**config.mk**
```make
export PLATFORM = ihp-sg13g2
export DESIGN_NAME = enc4x2_evt
export DESIGN_NICKNAME = d
export VERILOG_FILES = /design/src/rtl/enc4x2_evt.sv
export SDC_FILE = /design/constraint.sdc
export NUM_CORES = 1
export LEC_CHECK = 0
export BUFFER_PORTS_ARGS = -buffer_cell sg13g2_buf_2
export CORE_ASPECT_RATIO = 1.1
export CORE_MARGIN = 25
export CORE_UTILIZATION = 28
export CTS_CLUSTER_DIAMETER = 80
export CTS_CLUSTER_SIZE = 6
export DETAILED_ROUTE_END_ITERATION = 10
export GPL_TIMING_DRIVEN = 0
export HOLD_SLACK_MARGIN = 0.02
export SYNTH_ARGS = -nofsm -noshare
export SYNTH_HDL_FRONTEND = slang
export SYNTH_SLANG_ARGS = --single-unit
```
**constraint.sdc**
```tcl
create_clock -name clk -period 2.5 [get_ports clk]
set_clock_uncertainty 0.2 [all_clocks]
set_input_delay 0 -clock clk [delete_from_list [all_inputs] [get_ports clk]]
set_output_delay 0 -clock clk [all_outputs]
set_load 0.02 [all_outputs]
```
**src/rtl/enc4x2_evt.sv**
```systemverilog
// Event encoder: detects falling edges on four active-low select lines, queues one
// pending event per line and presents the highest-priority index on a valid/ready port.
module enc4x2_evt #(
  parameter int SYNC_STAGES = 2
) (
  input  logic       clk,
  input  logic       rst,
  input  logic       en,
  input  logic [3:0] y_n,
  input  logic       ready,
  output logic       a,
  output logic       b,
  output logic       valid,
  output logic       drop
);

  logic [3:0] r_sync [SYNC_STAGES];
  logic [3:0] r_hist;
  logic [3:0] r_pend;
  logic [1:0] r_code;
  logic       r_valid;
  logic       r_drop;

  logic [3:0] w_fall;
  logic [3:0] w_cand;
  logic [3:0] w_ld;
  logic [3:0] w_pend_nxt;
  logic [1:0] w_idx;
  logic       w_slot;
  logic       w_load;
  logic       w_drop;

  always_ff @(posedge clk) begin
    if (rst) begin
      for (int i = 0; i < SYNC_STAGES; i++) r_sync[i] <= 4'hF;
      r_hist <= 4'hF;
    end else begin
      r_sync[0] <= y_n;
      for (int i = 1; i < SYNC_STAGES; i++) r_sync[i] <= r_sync[i-1];
      r_hist <= r_sync[SYNC_STAGES-1];
    end
  end

  assign w_fall = r_hist & ~r_sync[SYNC_STAGES-1] & {4{en}};
  assign w_cand = r_pend | w_fall;
  assign w_slot = ~r_valid | ready;
  assign w_load = w_slot & (|w_cand);

  always_comb begin
    w_idx = 2'd0;
    if (w_cand[3])      w_idx = 2'd3;
    else if (w_cand[2]) w_idx = 2'd2;
    else if (w_cand[1]) w_idx = 2'd1;
  end

  assign w_ld = w_load ? (4'b0001 << w_idx) : 4'b0000;

  // A loaded line keeps its pending bit only when a fresh edge arrives in the same cycle.
  assign w_pend_nxt = (w_ld & r_pend & w_fall) | (~w_ld & (r_pend | w_fall));
  assign w_drop     = |(w_fall & r_pend & ~w_ld);

  always_ff @(posedge clk) begin
    if (rst) begin
      r_pend  <= 4'b0000;
      r_code  <= 2'd0;
      r_valid <= 1'b0;
      r_drop  <= 1'b0;
    end else begin
      r_pend <= w_pend_nxt;
      r_drop <= w_drop;
      if (w_slot) begin
        r_valid <= w_load;
        if (w_load) r_code <= w_idx;
      end
    end
  end

  assign a     = r_code[1];
  assign b     = r_code[0];
  assign valid = r_valid;
  assign drop  = r_drop;

endmodule

```
==> results of run 1 <==
what timing repair did:
| action | 4_1_cts | 5_1_grt |
|---|---|---|
| endpoints found under the setup margin | 0 | 0 |
| hold buffers | 12 | 0 |
| endpoints found under the hold margin | 18 | 0 |
layout make-up:
class                      instances  share of cell area (%)
buffer                             2                   0.695
clock buffer                       5                    3.48
inverter                           2                   0.521
multi-input combinational         60                    27.0
sequential                        20                    46.9
tie                               20                    6.95
timing repair buffer              24                    14.4
metal layers:
metal	track usage, %	up-vias
Metal5	0	-
Metal4	0	0
Metal3	3.98	2
Metal2	5.79	243
Metal1	-	376
synth_stat cells (all sizes together):
master and number:
buf 2, o21ai 7, inv 2, nand2b 3, and3 2, a22oi 2, and2 4, dfrbpq 20
a21o 2, or2 13, a21oi 6, nor2b 3, nand2 4, nor3 1, nand3b 3, nor2 8
tiehi 1, nand3 2
final timing paths:
kind | endpoint | depth (start not counted) | startpoint | slack, ns
setup reg to reg | r_pend[1] | 6 | r_sync[0][7] | 1.07
hold / removal | r_sync[0][7] | 1 | r_sync[0][3] | 0.09
hold reg to reg | r_sync[0][7] | 1 | r_sync[0][3] | 0.09
setup / recovery | r_pend[1] | 8 | en | 0.98
power by group:
group,total [mW],internal [mW],switching (mW)
registers,0.428,0.425,0.00260
clock network,0.141,0.0734,0.0673
logic,0.0433,0.0230,0.0202
cell usage in the layout (no fill, tap or decap), types with 4 or more instances in the layout:
| cell type | Yosys | final |
|---|---|---|
| dfrbpq_1 | 20 | 20 |
| tiehi | 1 | 20 |
| or2_1 | 13 | 13 |
| dlygate4sd3_1 | 0 | 12 |
| buf_2 | 0 | 10 |
| nor2_1 | 8 | 8 |
| o21ai_1 | 7 | 7 |
| a21oi_1 | 6 | 6 |
| buf_4 | 0 | 5 |
| buf_1 | 2 | 4 |
| and2_1 | 4 | 4 |
registers in the layout (all words and copies together), names as in the netlist:
register  flops
r_sync        8
r_hist        4
r_pend        4
r_code        2
drop          1
valid         1
cells by family after synthesis:
family / after synthesis
flip-flops: 20
other: 1
buffers and inverters: 4
AND/OR/NAND/NOR: 43
AO/OA/AOI/OAI: 17
worst reg2reg max path, delay by kind of cell (launching register included):
family | cells | stage delay (ns)
DFF | 1 | 0.18
buffers and inverters | 1 | 0.38
and+or+nand+nor | 3 | 0.37
AOI/OAI and AO/OA | 2 | 0.18
==> out/metrics.cfg, run 1 <==
[global_route]
gr-total-overflow=0
grt_pass1_wl_microns=3850
antenna_found_initial=0
grt_use_total_pct=2.39
grt_max_degree=9
grt_pass1_vias=646

[die]
std_cell_rows=20
io_pins=12
core_area_sq_mm=0.00537
die-area_sq_mm=0.0156
die_w_microns=122
die_y_microns=129
tap_cells=0
initial_utilization_pct=29.4

[cts]
clk_pin_slew_ns=0.04
htree_num_levels=2
cts_setup_buffers=0
cts_resized=0
cts.sinks=20
cts_made_buffers=5
clk_path_buf_depth=2
clk_root_buffer_cell=buf_4
cts_tree=done
clock_latency_ns=0.19

[worst_setup_path]
critPathSlowestCell=dlygate4sd3_1
required_ns=2.37
critPathBufInv=3
cp_top_family=buffers and inverters
path_cells=dlygate4sd3_1 -> buf_2 -> nand3b_1 -> and3_2 -> nand2_2 -> o21ai_1 -> a21oi_1 -> dlygate4sd3_1
cp-start-kind=input pin
slowest_delay_ns=0.38
crit_path_end_kind=flip-flop
critical_path_class=in -> reg
cp.arrival_ns=1.39
cp_max_fo=8
path_common_cell=dlygate4sd3_1

[synth]
ys_warn_count=1
synth_comb_area_leader=simple AND/OR/NAND/NOR gates
synth_top_area_share_pct=62.1
syn_inst=85
synth_top_area_cell=dfrbpq_1
muxShareOfSynthArea_pct=0
ys_seq_area_share_pct=62.1
synth-simple-area-share_pct=25.3
synthXorXnorAreaFrac_pct=0
synth_cell_types=22
synth_area_leaders=dfrbpq_1, or2_1, o21ai_1, nor2_1, a21oi_1
avgSynthCellArea_sq_um=18.5
yosys_register_bits=20
synth_area_sq_mm=0.00158
synth_compound_area_share_pct=10.5

[timing]
fin_ws_ns=0.979
relSlewSlack_pct=93.4
tightest_slew_ns=0.165
drv_fanout=0
finalCriticalPeriod_ns=1.52
whs_ns=0.0854
finalCritPeriodShare_pct=60.8
fin_setup_tns_ns=0
fmax_ghz=0.658
finalSetupViolCount=0
finalMaxSlewViolations=0
hold_viol_final=0
rsz0062_at_grt=false

[worst_hold_path]
hold_class=reg -> reg

[placed_design]
place_area_sq_mm=0.00182
dp_cells=116
hpwl_microns=1690
port-buffer-count=10
gp_congestion=0.459
post-place-ws_ns=1.39

[routing]
vias=621
wl_metal2_microns=1270
wl_microns=2330
viasPerCell=4.67
firstDrtPassIters=3
ant_nets=0
wire_per_inst_microns=17.5
top_layer=Metal4
drt_iter0_drc=14
drcViolationCount=0
wl_metal3_microns=1050
route.metal4.wl_microns=7

[final_layout]
post-route-cell-area_sq_mm=0.00209
stdcell_count=133
fillers=346
drive_gt1_share_pct=14.3
areaGrowthSynthToFinish_pct=32.5
final_util_pct=38.9
fin_nets=143
n_antenna_cell=0
multi_input_area_sq_um=564
seqCellArea_sq_um=980

[power]
p_total_mw=0.612
pwr_density_cell_mw_per_mm2=293
ir_worst_vdd_v=0.00161
leakagePower_nw=214

[run_status]
outcome=completed

[job]
drv_cap=0

(Power assumes the default switching activity.)
==> inputs of run 2 (changes only) <==
Clock period 2.5 ns to 1.3 ns, I/O delays scaled along.
==> out/metrics.cfg, run 2 (synthesis results as in run 1) <==
[worst_hold_path]
hold_class=reg -> reg
hold_path_depth=1

[routing]
firstDrtPassIters=3
wire_per_inst_microns=17.4
vias=626
route.metal4.wl_microns=7
wl_metal2_microns=1270
ant_nets=0
viasPerCell=4.67
wl_metal3_microns=1050
wl_microns=2330
drcViolationCount=0
drt_iter0_drc=13

[worst_setup_path]
critical_path_class=in -> reg
critical_path_depth=5
path_cells=dlygate4sd3_1 -> buf_1 -> buf_1 -> or2_1 -> dlygate4sd3_1
critPathSlowestCell=dlygate4sd3_1
cp_max_fo=8
crit_path_end_kind=flip-flop
reg2reg_depth=5
critPathBufInv=4
cp_top_family=buffers and inverters
cp-start-kind=input pin
required_ns=1.17
slowest_delay_ns=0.38
cp.arrival_ns=1.10

[cts]
cts.sinks=20
cts_tree=done
cts_made_buffers=5
clock_latency_ns=0.19
htree_num_levels=2
clk_path_buf_depth=2
clk_root_buffer_cell=buf_4
clk_pin_slew_ns=0.04

[placed_design]
hpwl_microns=1690
dp_cells=116
gp_congestion=0.459
port-buffer-count=10

[power]
ir_worst_vdd_v=0.00310
pwr_density_cell_mw_per_mm2=564
leakagePower_nw=213

[final_layout]
largest_reg_flops=8
n_antenna_cell=0
mostFrequentLayoutCells=dfrbpq_1, tiehi, or2_1
stdcell_count=134
fillers=349
top_regs=r_sync: 8 flops, r_hist: 4 flops, r_pend: 4 flops
seqCellArea_sq_um=980
fin_nets=144
top_register=r_sync
areaGrowthSynthToFinish_pct=32.3
drive_gt1_share_pct=14.2
multi_input_area_sq_um=564

[timing]
fin_setup_tns_ns=0
relSlewSlack_pct=93.6
rsz0062_at_grt=false
finalCriticalPeriod_ns=1.23
hold_viol_final=0
finalCritPeriodShare_pct=94.9
fmax_ghz=0.811
finalMaxSlewViolations=0
finalSetupViolCount=0
drv_fanout=0
tightest_slew_ns=0.160

[die]
die_w_microns=122
core_area_sq_mm=0.00537
initial_utilization_pct=29.4
die-area_sq_mm=0.0156
tap_cells=0
std_cell_rows=20
die_y_microns=129
io_pins=12

[global_route]
antenna_found_initial=0
gr-total-overflow=0
grt_max_degree=9
grt_pass1_vias=643
grt_pass1_wl_microns=3830
grt_use_total_pct=2.38

[run_status]
outcome=completed

[job]
drv_cap=0

-- run 2: metal layers --
layer / GRT usage (%) / part of all wire (%) / up-vias
Metal3: 3.98 / 45 / 2
Metal4: 0 / 0.30 / 0
Metal1: - / - / 378
Metal5: 0 / 0 / -
Metal2: 5.73 / 54 / 246
-- run 2: final cells by class --
type                            count  share of cell area (%)
Sequential cell                    20                    47.0
Multi-Input combinational cell     60                    27.0
Timing Repair Buffer               25                    14.3
Tie cell                           20                    6.96
Clock buffer                        5                    3.48
Buffer                              2                   0.696
Inverter                            2                   0.522
-- run 2: stage by stage --
step | utilization, % | setup WS [ns] | hold WS, ns | instance area (sq um) | total power [mW]
detailed placement | 33.9 | 0.191 | -0.0338 | 1820 | 0.894
floorplan | - | 0.280 | -0.0948 | 1710 | 0.872
global placement | 33.6 | 0.201 | -0.0358 | 1810 | 0.890
global route | 38.9 | 0.0116 | 0.0969 | 2090 | 1.23
finish | 38.9 | 0.0668 | 0.0854 | 2090 | 1.18
CTS | 38.6 | 0.0752 | 0.0880 | 2070 | 1.19
-- run 2: worst reg2reg max path, stage by stage (launching register included) --
cell and delay (ns):
dfrbpq_1 0.18, nand3b_1 0.16, and3_2 0.17, nor3_1 0.12
o21ai_1 0.08, a21oi_1 0.07
-- run 2: repair_timing --
item                                    CTS  global route
endpoints found under the setup margin    0             1
setup buffers                             0             2
hold buffers                             11             0
hold endpoints to repair                 18             0
gates resized for setup                   0             0
-- run 2: path summary, 6_finish.rpt --
path,from,to,slack [ns]
setup reg to reg,r_sync[0][7],drop,0.20
setup / recovery,rst,r_sync[0][3],0.07
hold reg to reg,r_sync[0][3],r_sync[0][7],0.09
hold / removal,r_sync[0][3],r_sync[0][7],0.09
-- run 2: report_power, final --
| group | total (mW) | switching [mW] | internal [mW] |
|---|---|---|---|
| Sequential | 0.822 | 0.00502 | 0.817 |
| Clock | 0.271 | 0.129 | 0.141 |
| Combinational | 0.0836 | 0.0391 | 0.0445 |
| Total | 1.18 | 0.174 | 1.00 |
==> inputs of run 3 (changes only) <==
Settings changed: BUFFER_PORTS_ARGS -buffer_cell sg13g2_buf_2 to not set, DONT_BUFFER_PORTS set to 1.
==> out/metrics.cfg, run 3 (synthesis results as in run 1) <==
[run_status]
outcome=completed

[die]
die-area_sq_mm=0.0156
die_y_microns=129
die_w_microns=122
initial_utilization_pct=29.4
io_pins=12
core_area_sq_mm=0.00537
std_cell_rows=20
tap_cells=0

[routing]
viasPerCell=5.04
ant_nets=0
wire_per_inst_microns=18.7
vias=615
route.metal4.wl_microns=36
wl_metal2_microns=1180
drcViolationCount=0
firstDrtPassIters=4
wl_metal3_microns=1060
wl_microns=2280
drt_iter0_drc=50

[power]
pwr_density_cell_mw_per_mm2=591
leakagePower_nw=223
ir_worst_vdd_v=0.00459
switching_share_pct=15.0
p_clk_share_pct=23.4
p_int_mw=0.995
p_sw_mw=0.175
power.share.sequential_pct=70.6
power_frac_comb_pct=5.9

[timing]
drv_fanout=0
finalCriticalPeriod_ns=1.23
tightest_slew_ns=0.179
fmax_ghz=0.816
hold_viol_final=0
rsz0062_at_grt=false
fin_setup_tns_ns=0
finalCritPeriodShare_pct=94.3
finalMaxSlewViolations=0
finalSetupViolCount=0
relSlewSlack_pct=92.8

[placed_design]
hpwl_microns=1720
gp_congestion=0.453
port-buffer-count=0

[final_layout]
mostFrequentLayoutCells=dfrbpq_1, tiehi, or2_1
top_regs=r_sync: 8 flops, r_hist: 4 flops, r_pend: 4 flops
areaGrowthSynthToFinish_pct=25.7
fin_nets=132
n_antenna_cell=0
top_register=r_sync
fillers=341
multi_input_area_sq_um=564
largest_reg_flops=8
drive_gt1_share_pct=7.38
seqCellArea_sq_um=980
final_util_pct=36.9

[cts]
clock_latency_ns=0.19
htree_num_levels=2
clk_path_buf_depth=2
cts_made_buffers=5
clk_pin_slew_ns=0.04
clk_root_buffer_cell=buf_4
cts.sinks=20
cts_setup_buffers=0
cts_tree=done
cts_resized=0

[worst_setup_path]
r2r_setup_slack_ns=0.15
r2r_start=valid
cp.arrival_ns=1.08
crit_path_end_kind=flip-flop
cp_max_fo=8
r2r_end=drop
critical_path_class=in -> reg
required_ns=1.16
cp-start-kind=input pin
reg2reg_depth=5

[global_route]
grt_max_degree=9
grt_use_total_pct=2.33
antenna_found_initial=0
grt_pass1_vias=639
grt_pass1_wl_microns=3830
gr-total-overflow=0

[worst_hold_path]
worstHoldStart=r_sync[0][0]
hold_class=reg -> reg
hold_path_depth=1
hold_end=r_sync[0][4]

[job]
drv_cap=0

## run 3: what timing repair did
| action | in CTS | in global routing |
|---|---|---|
| hold buffers | 11 | 0 |
| endpoints found under the setup margin | 0 | 1 |
| endpoints found under the hold margin | 18 | 0 |
## run 3: routing by layer
| layer | vias to the layer above | GRT usage (%) | share of wire (%) |
|---|---|---|---|
| Metal5 | - | 0 | 0 |
| Metal2 | 256 | 5.36 | 52 |
| Metal3 | 6 | 4.08 | 47 |
| Metal4 | 0 | 0.0305 | 1.6 |
| Metal1 | 353 | - | - |
## run 3: worst max-delay path, stage by stage
cell and delay (ns):
dlygate4sd3_1 0.44, nand3b_1 0.20, and3_2 0.18, nor3_1 0.11
o21ai_1 0.08, a21oi_1 0.07
## run 3: final cells by class
| type | instances | share of cell area, % |
|---|---|---|
| buffer | 2 | 0.733 |
| clock buffer | 5 | 3.66 |
| inverter | 2 | 0.549 |
| multi-input combinational | 60 | 28.5 |
| sequential | 20 | 49.5 |
| tie | 20 | 7.33 |
| timing repair buffer | 13 | 9.80 |
## run 3: worst max-delay path by stage
stage	start	end	slack, ns	depth (start not counted)
final	en	drop	0.07	6
after global routing	en	drop	0.0001	6
after CTS	rst	r_sync[0][3]	0.06	5
after detailed placement	valid	drop	0.16	5
after global placement	valid	drop	0.17	5
after floorplan	valid	drop	0.28	5
## run 3: through the flow
step	worst slack, ns	instance area [sq um]	std cells	hold WS, ns	power (mW)
6_report	0.0743	1980	122	0.0838	1.17
3_5_place_dp	0.158	1730	106	-0.0927	0.883
2_1_floorplan	0.280	1710	104	-0.0948	0.872
5_1_grt	0.000104	1980	122	0.0976	1.22
3_3_place_gp	0.175	1710	104	-0.0942	0.880
4_1_cts	0.0628	1980	122	0.0854	1.18
## run 3: power by group through the flow
stage	Combinational (mW)	Sequential (mW)	Clock (mW)
floorplan	0.0384	0.833	0
global placement	0.0444	0.835	0
detailed placement	0.0474	0.836	0
CTS	0.0688	0.827	0.285
global route	0.0779	0.828	0.312
finish	0.0695	0.827	0.274
